**src/rtl/game_flow_ctrl_pkg.sv**
```systemverilog
`default_nettype none
// +----------------------------------------------------------------------------+
// | Module   : game_pkg                                                        |
// | Brief    : Shared state encodings, widths and level helper for game flow.  |
// | Revision : 1.0                                                             |
// +----------------------------------------------------------------------------+
package game_pkg;

    localparam int unsigned STATE_W = 2;
    localparam int unsigned SCORE_W = 32;
    localparam int unsigned LEVEL_W = 3;
    localparam int unsigned CNT_W   = 32;

    typedef enum logic [STATE_W-1:0] {
        ST_IDLE  = 2'd0,
        ST_PLAY  = 2'd1,
        ST_PAUSE = 2'd2,
        ST_OVER  = 2'd3
    } state_e;

    // Any quotient bit above the level field pushes the result to the ceiling.
    function automatic logic [LEVEL_W-1:0] sat_level(
        input logic [SCORE_W-1:0] quot,
        input logic [LEVEL_W-1:0] max_lvl
    );
        logic [LEVEL_W-1:0] lvl;
        if (quot > {{(SCORE_W-LEVEL_W){1'b0}}, max_lvl}) begin
            lvl = max_lvl;
        end else begin
            lvl = quot[LEVEL_W-1:0];
        end
        return lvl;
    endfunction

endpackage
`default_nettype wire

```
**src/rtl/game_flow_ctrl_rise_edge.sv**
```systemverilog
`default_nettype none
// +----------------------------------------------------------------------------+
// | Module   : rise_edge                                                       |
// | Brief    : Rising-edge detector; history resets high so held inputs wait.  |
// | Revision : 1.0                                                             |
// +----------------------------------------------------------------------------+
module rise_edge
    import game_pkg::*;
(
    input  logic clk,
    input  logic rst,
    input  logic in,
    output logic pulse
);

    logic prev_q;
    logic prev_d;

    always_comb begin
        prev_d = in;
    end

    always_ff @(posedge clk) begin
        if (rst) begin
            prev_q <= 1'b1;
        end else begin
            prev_q <= prev_d;
        end
    end

    assign pulse = in & ~prev_q;

endmodule
`default_nettype wire

```
**src/rtl/game_flow_ctrl.sv**
```systemverilog
`default_nettype none
// +----------------------------------------------------------------------------+
// | Module   : game_flow_ctrl                                                  |
// | Brief    : Game-session FSM, score pulses, level derivation, speed tick.   |
// | Revision : 1.0                                                             |
// +----------------------------------------------------------------------------+
module game_flow_ctrl
    import game_pkg::*;
#(
    parameter int unsigned TICK_BASE  = 25_000_000,
    parameter int unsigned TICK_DEC   = 2_500_000,
    parameter int unsigned TICK_MIN   = 5_000_000,
    parameter int unsigned LEVEL_STEP = 4,
    parameter int unsigned MAX_LEVEL  = 7
) (
    input  logic                 clk,
    input  logic                 rst,
    input  logic                 start,
    input  logic                 pause,
    input  logic                 hit,
    input  logic                 crash,
    input  logic [SCORE_W-1:0]   score,
    output logic                 score_en,
    output logic                 score_rst,
    output logic                 gameover,
    output logic [LEVEL_W-1:0]   level,
    output logic                 tick,
    output logic [STATE_W-1:0]   state
);

    localparam int unsigned        LVL_SHIFT   = $clog2(LEVEL_STEP);
    localparam logic [CNT_W-1:0]   C_TICK_BASE = TICK_BASE;
    localparam logic [CNT_W-1:0]   C_TICK_DEC  = TICK_DEC;
    localparam logic [CNT_W-1:0]   C_TICK_MIN  = TICK_MIN;
    localparam logic [CNT_W-1:0]   C_ONE       = {{(CNT_W-1){1'b0}}, 1'b1};
    localparam logic [LEVEL_W-1:0] C_MAX_LEVEL = LEVEL_W'(MAX_LEVEL);

    // ------------------------------------------------------------------
    // Button edge detection
    // ------------------------------------------------------------------
    logic w_start_rise;
    logic w_pause_rise;
    logic w_hit_rise;

    rise_edge u_start_edge (
        .clk   (clk),
        .rst   (rst),
        .in    (start),
        .pulse (w_start_rise)
    );

    rise_edge u_pause_edge (
        .clk   (clk),
        .rst   (rst),
        .in    (pause),
        .pulse (w_pause_rise)
    );

    rise_edge u_hit_edge (
        .clk   (clk),
        .rst   (rst),
        .in    (hit),
        .pulse (w_hit_rise)
    );

    // ------------------------------------------------------------------
    // Registers
    // ------------------------------------------------------------------
    state_e             state_q,     state_d;
    logic               score_en_q,  score_en_d;
    logic               score_rst_q, score_rst_d;
    logic               gameover_q,  gameover_d;
    logic [LEVEL_W-1:0] level_q,     level_d;
    logic               tick_q,      tick_d;
    logic [CNT_W-1:0]   cnt_q,       cnt_d;

    logic               w_new_game;
    logic [SCORE_W-1:0] w_quot;
    logic [LEVEL_W-1:0] w_level_new;
    logic [CNT_W-1:0]   w_lvl_dec;
    logic [CNT_W-1:0]   w_period;
    logic               w_expire;

    // ------------------------------------------------------------------
    // Session FSM: crash outranks pause/hit while playing
    // ------------------------------------------------------------------
    always_comb begin
        state_d     = state_q;
        score_en_d  = 1'b0;
        score_rst_d = 1'b0;
        w_new_game  = 1'b0;
        case (state_q)
            ST_IDLE, ST_OVER: begin
                if (w_start_rise) begin
                    state_d     = ST_PLAY;
                    score_rst_d = 1'b1;
                    w_new_game  = 1'b1;
                end
            end
            ST_PLAY: begin
                if (crash) begin
                    state_d = ST_OVER;
                end else begin
                    if (w_hit_rise) begin
                        score_en_d = 1'b1;
                    end
                    if (w_pause_rise) begin
                        state_d = ST_PAUSE;
                    end
                end
            end
            ST_PAUSE: begin
                if (w_pause_rise) begin
                    state_d = ST_PLAY;
                end
            end
            default: begin
                state_d = ST_IDLE;
            end
        endcase
        gameover_d = (state_d == ST_OVER);
    end

    // ------------------------------------------------------------------
    // Level: held at zero while the score counter is still being cleared
    // ------------------------------------------------------------------
    assign w_quot      = score >> LVL_SHIFT;
    assign w_level_new = sat_level(w_quot, C_MAX_LEVEL);

    always_comb begin
        level_d = level_q;
        if (w_new_game || score_rst_q) begin
            level_d = '0;
        end else if (state_q == ST_PLAY) begin
            level_d = w_level_new;
        end
    end

    // ------------------------------------------------------------------
    // Speed tick divider
    // ------------------------------------------------------------------
    assign w_lvl_dec = CNT_W'(level_q) * C_TICK_DEC;
    assign w_period  = (w_lvl_dec >= (C_TICK_BASE - C_TICK_MIN)) ? C_TICK_MIN
                                                                 : (C_TICK_BASE - w_lvl_dec);
    // >= also catches a count stranded above a freshly shortened period
    assign w_expire  = (cnt_q >= (w_period - C_ONE));

    always_comb begin
        cnt_d  = cnt_q;
        tick_d = 1'b0;
        if (w_new_game) begin
            cnt_d = '0;
        end else if ((state_q == ST_PLAY) && (state_d == ST_PLAY)) begin
            if (w_expire) begin
                cnt_d  = '0;
                tick_d = 1'b1;
            end else begin
                cnt_d = cnt_q + C_ONE;
            end
        end
    end

    always_ff @(posedge clk) begin
        if (rst) begin
            state_q     <= ST_IDLE;
            score_en_q  <= 1'b0;
            score_rst_q <= 1'b0;
            gameover_q  <= 1'b0;
            level_q     <= '0;
            tick_q      <= 1'b0;
            cnt_q       <= '0;
        end else begin
            state_q     <= state_d;
            score_en_q  <= score_en_d;
            score_rst_q <= score_rst_d;
            gameover_q  <= gameover_d;
            level_q     <= level_d;
            tick_q      <= tick_d;
            cnt_q       <= cnt_d;
        end
    end

    assign score_en  = score_en_q;
    assign score_rst = score_rst_q;
    assign gameover  = gameover_q;
    assign level     = level_q;
    assign tick      = tick_q;
    assign state     = state_q;

endmodule
`default_nettype wire

```
**config.mk**
```make
export PLATFORM = ihp-sg13g2
export DESIGN_NAME = game_flow_ctrl
export DESIGN_NICKNAME = d
export VERILOG_FILES = /design/src/rtl/game_flow_ctrl_pkg.sv /design/src/rtl/game_flow_ctrl_rise_edge.sv /design/src/rtl/game_flow_ctrl.sv
export SDC_FILE = /design/constraint.sdc
export NUM_CORES = 1
export LEC_CHECK = 0
export ABC_AREA = 1
export BUFFER_PORTS_ARGS = -buffer_cell sg13g2_buf_2
export CORE_MARGIN = 22
export CORE_UTILIZATION = 42
export CTS_CLUSTER_DIAMETER = 60
export DETAILED_ROUTE_END_ITERATION = 16
export GPL_ROUTABILITY_DRIVEN = 0
export MAX_ROUTING_LAYER = Metal4
export PLACE_DENSITY_LB_ADDON = 0.05
export REMOVE_ABC_BUFFERS = 1
export SLEW_MARGIN = 20
export SYNTH_ARGS = -nofsm -noshare
export SYNTH_HDL_FRONTEND = slang
export SYNTH_SLANG_ARGS = --single-unit
```
**constraint.sdc**
```tcl
create_clock -name clk -period 4.95 [get_ports clk]
set_input_delay 0 -clock clk [delete_from_list [all_inputs] [get_ports clk]]
set_output_delay 0 -clock clk [all_outputs]
set_load 0.01 [all_outputs]
```
==> impl_results.md, run 1 <==
- IO buf count: 44
- Largest net degree at the start of global routing: 9
- Initial Utilization: 43.47%
- GRT overflow: 0
- Hold Violations, Final: 0
- TritonCTS clock tree: done
- Max transition margin: 85.58%
- CP Capture Type: flop
- Max Cap Violations: 0
- WP data required: 5060 ps
- Mux cell area share after synthesis: 0%
- Sink Count: 37
- Nets: 433
- Yosys cell types: 25
- Pre-Repair DR Iteration Count: 4
- Final Max Slew Viols: 0
- DR WL/cell: 18.94 um
- Vias per cell: 5.035
- Tmin final: 2370 ps
- Die area: 20060 sq um
- Placed cell count: 376
- Share of layout cells above drive strength 1: 15.15%
- RSZ-0062 raised after global routing: no
- DR iter-0 viols: 65
- Setup violations, final: 0
- Top cells by area, synth: dfrbpq_1 (45%), nand2_1 (9.2%), nor2_1 (7.8%), inv_1 (5.4%), a21oi_1 (5.0%)
- Worst clock skew: 4.695 ps
- Mapped Area: 4003 sq um
- Worst skew pair latency: 230 ps
- F_max: 421.9 MHz
- Commonest non-fill, non-tap cell in the layout: nand2_1
- Post-DP HPWL: 6048 um
- Simple logic cell fraction of the synthesized area: 33.64%
- WP data arrival: 2480 ps
- Core footprint: 9208 sq um
- IR drop worst, VDD: 932.4 uV
- Tapcells: 0
- GRT Overall Usage: 7.818%
- Htree depth: 3
- Run status: finished clean
- Worst-path clk slew: 40 ps
- DR DRC count: 0
- CTS Root Cell: buf_4
- #FFs+latches synth: 37
- Largest family of logic cells by synthesized area: simple AND/OR/NAND/NOR gates
- Post-Layout Cell Count: 396
- Crit path max fanout: 8
- CTS Hold Bufs: 8
- XOR/XNOR Fraction of Synth Area: 5.077%
- Syn_area_per_cell: 13.52 sq um
- Post-Route WL: 7501 um
- ANT cells: 0
- Leakage: 0.2803 uW
- Vias in the first global route: 2128
- Hold Crit Class: input port to flop
- Gate Count Post-Synth: 296
- CTS resizes: 0
- Row count: 25
- Largest area contributor in the netlist: dfrbpq_1
- PD cells: 125.4 nW/um^2
- Setup bufs post-CTS: 0
- Antenna violations before repair: 0
- Synth-to-layout area growth: 23.25%
- Setup TNS: 0 ps
- Commonest non-fill, non-tap cells in the layout: nand2_1 (51), buf_2 (44), inv_1 (43), nor2_1 (43)
- Total CTS buffers: 9
- Clock Path Buffers: 2
- First-pass GRT wire length: 12340 um
- Via count: 1994
- FILL cells: 560
- Antenna-violating nets left: 0
- Die width: 141.6 um
- Post-synth top area share: 45.29%
- Least-Margin Pin Slew: 361.5 ps
- Startpoint types: flop
- Number of synthesis warnings: 1
- # IOs: 47
- Seq/Total Area, Yosys: 45.29%
- Post-synthesis compound-gate area fraction: 9.199%
- Max-fanout violation count: 0
- Critical path class: flop to flop
- Die H: 141.6 um
- Final period utilization: 47.88%
metrics by stage:
step	power, uW	setup slack, ps	utilization [%]	hold slack [ps]	area (sq um)
after floorplan	454.4	3023	-	55.85	4228
after global placement	478.4	2578	50.56	171.3	4656
after detailed placement	479.0	2553	50.56	174.6	4656
after CTS	623.9	2533	53.58	99.39	4933
after global routing	643.5	2307	53.58	104.2	4933
final	618.6	2580	53.58	98.28	4933
synth_stat cells:
master	number
a21oi_1	22
a221oi_1	3
a22oi_1	4
and2_1	2
and3_1	1
buf_1	3
buf_4	1
dfrbpq_1	37
inv_1	40
inv_4	1
nand2_1	51
nand2_2	2
nand2b_1	9
nand3_1	13
nand4_1	6
nor2_1	43
nor2_2	1
nor2b_1	13
nor3_1	9
nor3_2	3
nor4_1	8
o21ai_1	9
tiehi	1
xnor2_1	13
xor2_1	1
cell type report:
cell class	instances	area [sq um]	area share (%)
Inverter	41	228.6	4.634
Clock inverter	3	16.33	0.3310
Sequential cell	37	1813	36.74
Tie cell	37	268.5	5.443
Clock buffer	9	130.6	2.648
Multi-Input combinational cell	213	1918	38.87
Timing Repair Buffer	56	558.8	11.33
worst max-delay path, cell delays in order (launching register included):
cell,delay [ps]
dfrbpq_1,240
inv_4,40
nor2_2,90
nand3_1,340
nor3_2,230
nand4_1,230
nor3_2,220
nand4_1,260
nor3_2,240
nand4_1,190
nand2_1,60
nor2b_1,100
cells by family after synthesis:
kind of cell / after synthesis
xor gates and xnor gates: 14
buffers and inverters: 45
DFF: 37
and+or+nand+nor: 161
other: 1
AOI/OAI and AO/OA: 38
power breakdown:
group,internal (uW),switching (uW),total [uW]
clock,68.4,72.0,141
sequential,410,4.61,414
combinational,26.4,37.4,63.8
path summary, 6_finish.rpt:
kind / from / end / slack [ps] / cells after the start
max: state[0]$_SDFF_PP0_ / cnt_q[23]$_SDFFE_PP0P_ / 2580 / 11
min: score[30] / level[1]$_SDFFE_PP0P_ / 100 / 5
min reg2reg: u_hit_edge.prev_q$_SDFF_PP1_ / score_en$_SDFF_PP0_ / 240 / 1
max reg2reg: state[0]$_SDFF_PP0_ / cnt_q[23]$_SDFFE_PP0P_ / 2580 / 11
routing by layer:
metal   track usage [%]  wire, um  up-vias
Metal1                -         -     1153
Metal2            13.33      3778      825
Metal4                0        67        0
Metal3            9.554      3655       16
Metal5                -         0        -
state kept, by name, indices dropped and copies added (netlist names):
signal               count
cnt_q                   25
gameover                 1
level                    3
score_en                 1
score_rst                1
state                    2
tick                     1
u_hit_edge.prev_q        1
u_pause_edge.prev_q      1
u_start_edge.prev_q      1
Note: power is estimated with default switching activity, not from simulation.
==> run 2, diff against run 1 <==
ABC_AREA = 0   (was 1)
clock period = 1.9 ns   (was 4.95 ns; I/O delays follow)
==> run 2 against run 1 <==
Global-route usage up 1.1 points. Critical endpoint is now cnt_q[3]$_SDFFE_PP0P_. Largest cell class unchanged. Sequential share of layout area down 9.3 points. Sequential power rose to 2.6 times the previous value. Non-clock buffer count up 66. Via count up 42%. Register-to-register slack worse by 2500 ps. Synthesized area up 33%. Total power rose to 2.7 times the previous value. Cell count up 27%. Setup slack worse by 2500 ps. Highest routed layer unchanged.
==> impl_results.md, run 2 <==
- Setup TNS: 0 ps (unchanged)
- Yosys cell types: 32 (+28%)
- Routed length on Metal3: 4487 um (+23%)
- Max reg flops: 25 (unchanged)
- Placed Area: 6211 sq um (+33%)
- IO buf count: 44 (unchanged)
- Synth-to-layout area growth: 24.51%
- Share of layout cells above drive strength 1: 20.16% (+5.0 points)
- # IOs: 47 (unchanged)
- Seq/Total Area, Yosys: 34.11% (-11 points)
- Clock Path Buffers: 2 (unchanged)
- WL Metal2: 6557 um (+74%)
- ANT cells: 0 (unchanged)
- Most common cell in the synthesized netlist: dfrbpq_1
- Htree depth: 3 (unchanged)
- Die width: 156.5 um (+10%)
- Tapcells: 0 (unchanged)
- Hold Path Depth: 3 (-2)
- Final instance area: 6617 sq um (+34%)
- F_max: 544.9 MHz (+29%)
- WP data required: 1980 ps (-3080 ps)
- #FFs+latches synth: 37 (unchanged)
- Post-DP HPWL: 8933 um (+48%)
- Sink Count: 37 (unchanged)
- Crit path max fanout: 8 (unchanged)
- FILL cells: 747 (+33%)
- Row count: 29 (+16%)
- Vias per cell: 5.637 (+12%)
- WP data arrival: 1910 ps (-570 ps)
- DR DRC count: 0 (unchanged)
- GRT Overall Usage: 8.926% (+1.1 points)
- CP Capture Type: flop
- Post-synth top flop: dfrbpq_1
- PD cells: 256.6 nW/um^2 (+100%)
- Critical path class: flop to flop
- Top cells by area, synth: dfrbpq_1 (34%), xnor2_1 (6.0%), nor4_2 (5.7%), o21ai_1 (4.1%), nand2_1 (3.7%)
- Tmin final: 1835 ps (-534.8 ps)
- Worst clock skew: 4.161 ps (-0.5341 ps)
- First-pass GRT wire length: 17870 um (+45%)
- Number of synthesis warnings: 1 (unchanged)
- IR drop worst, VDD: 2186 uV (+130%)
- Max transition margin: 87.24% (+1.7 points)
- Startpoint types: flop
- Core footprint: 12310 sq um (+34%)
- Reg2reg setup slack: 60 ps (-2520 ps)
- Largest area contributor in the netlist: dfrbpq_1
- Mapped Area: 5314 sq um (+33%)
- Reg2Reg Depth: 11 (unchanged)
- Critical R2R Launch: level[2]$_SDFFE_PP0P_
- Least-Margin Pin Slew: 320.0 ps (-41.49 ps)
- TritonCTS clock tree: done
- Die H: 156.5 um (+10%)
- Post-Route WL: 11240 um (+50%)
- Total CTS buffers: 9 (unchanged)
- Setup violations, final: 0 (unchanged)
- Hold Violations, Final: 0 (unchanged)
- Antenna-violating nets left: 0 (unchanged)
- Die area: 24490 sq um (+22%)
- Worst skew pair latency: 220 ps (about the same)
- End of the worst hold path: gameover$_SDFF_PP0_
- DR WL/cell: 22.43 um (+18%)
- Syn_area_per_cell: 14.72 sq um (+8.9%)
- Via count: 2824 (+42%)
- Pre-Repair DR Iteration Count: 4 (unchanged)
- Antenna violations before repair: 0 (unchanged)
- Run status: finished clean
- Vias in the first global route: 2987 (+40%)
- Worst-path clk slew: 40 ps (about the same)
- Final period utilization: 96.59% (+49 points)
- Metal4 WL: 192 um (+190%)
- Reg2reg end: cnt_q[3]$_SDFFE_PP0P_
- Gate Count Post-Synth: 361 (+22%)
- Nets: 538 (+24%)
- Hold Crit Class: input port to flop
- Post-synth top cells: dfrbpq_1 (37), nand2_1 (27), o21ai_1 (24), xnor2_1 (22), a21oi_1 (20)
- Largest register by flop count: cnt_q
- RSZ-0062 raised after global routing: yes
- Max-fanout violation count: 0 (unchanged)
- Largest net degree at the start of global routing: 9 (unchanged)
- Initial Utilization: 43.16% (-0.31 points)
- Commonest non-fill, non-tap cell in the layout: buf_2
- CTS Root Cell: buf_4
- DR iter-0 viols: 131 (+100%)
- Commonest non-fill, non-tap cells in the layout: buf_2 (54), buf_1 (50), tiehi (37)
- Post-synth top area share: 34.11% (-11 points)
- Final Max Slew Viols: 0 (unchanged)
- GRT overflow: 0 (unchanged)
- Leakage: 0.3817 uW (+36%)
- Hold path start: crash
- Final Util: 53.74% (+0.17 points)
- Max Cap Violations: 0 (unchanged)
==> run 2: per-layer routing <==
layer | global-route usage (%) | vias to the layer above | part of all wire, %
Metal1 | - | 1556 | -
Metal4 | 0.07619 | 0 | 1.7
Metal2 | 16.95 | 1234 | 58
Metal5 | - | - | 0
Metal3 | 9.551 | 34 | 40
==> run 2: cell type report <==
class                      count  area [sq um]  share of cell area [%]
timing repair buffer         122          1221                   18.45
tie                           37         268.5                   4.058
clock inverter                 3         16.33                  0.2468
sequential                    37          1816                   27.45
multi-input combinational    275          3065                   46.31
clock buffer                   9         130.6                   1.974
inverter                      18         99.79                   1.508
==> run 2: per-stage QoR <==
step           hold WS, ps  cells  total power, uW  setup WS [ps]
6_report             34.90    501             1698          64.83
5_1_grt              24.21    501             1767         -42.57
4_1_cts              17.73    495             1705          8.791
3_5_place_dp         169.2    475             1325         -110.5
2_1_floorplan        50.40    367             1208          -1024
3_3_place_gp         167.4    474             1322          28.22
==> run 2: worst max-delay path by stage <==
stage / slack [ps] / end / from / depth (start not counted)
after detailed placement: -110 / cnt_q[5]$_SDFFE_PP0P_ / level[1]$_SDFFE_PP0P_ / 12
after global placement: 30 / cnt_q[5]$_SDFFE_PP0P_ / level[2]$_SDFFE_PP0P_ / 11
after global routing: -40 / cnt_q[18]$_SDFFE_PP0P_ / level[1]$_SDFFE_PP0P_ / 13
after floorplan: -1020 / tick$_SDFF_PP0_ / level[1]$_SDFFE_PP0P_ / 8
final: 60 / cnt_q[3]$_SDFFE_PP0P_ / level[2]$_SDFFE_PP0P_ / 11
after CTS: 9 / tick$_SDFF_PP0_ / level[1]$_SDFFE_PP0P_ / 14
==> run 2: cell families after synthesis <==
logic type                count (synthesis)  synth area share (%)
xor gates and xnor gates                 30                 8.194
AOI/OAI and AO/OA                        76                 15.26
DFF                                      37                 34.11
other                                     1                0.1366
buffers and inverters                    48                 8.502
and+or+nand+nor                         164                 32.09
muxes                                     5                 1.707
==> run 2: power by group <==
part           switching (uW)  internal (uW)
Combinational             132            126
Sequential               8.21           1070
Clock                     188            178
Total                     328           1370
==> run 2: what timing repair did <==
action,4_1_cts,5_1_grt
endpoints found under the hold margin,7,0
pin swaps,2,10
resized for setup,5,10
hold buffers,7,0
setup buffers,1,6
endpoints found under the setup margin,22,23
==> run 2: critical path, stage by stage, from the launching register on <==
cell,delay (ps)
dfrbpq_2,230
buf_8,100
mux2_1,150
mux2_1,120
a221oi_1,220
a22oi_1,140
a221oi_1,150
nand3b_1,100
a221oi_1,80
buf_4,130
buf_2,110
nor4_1,150
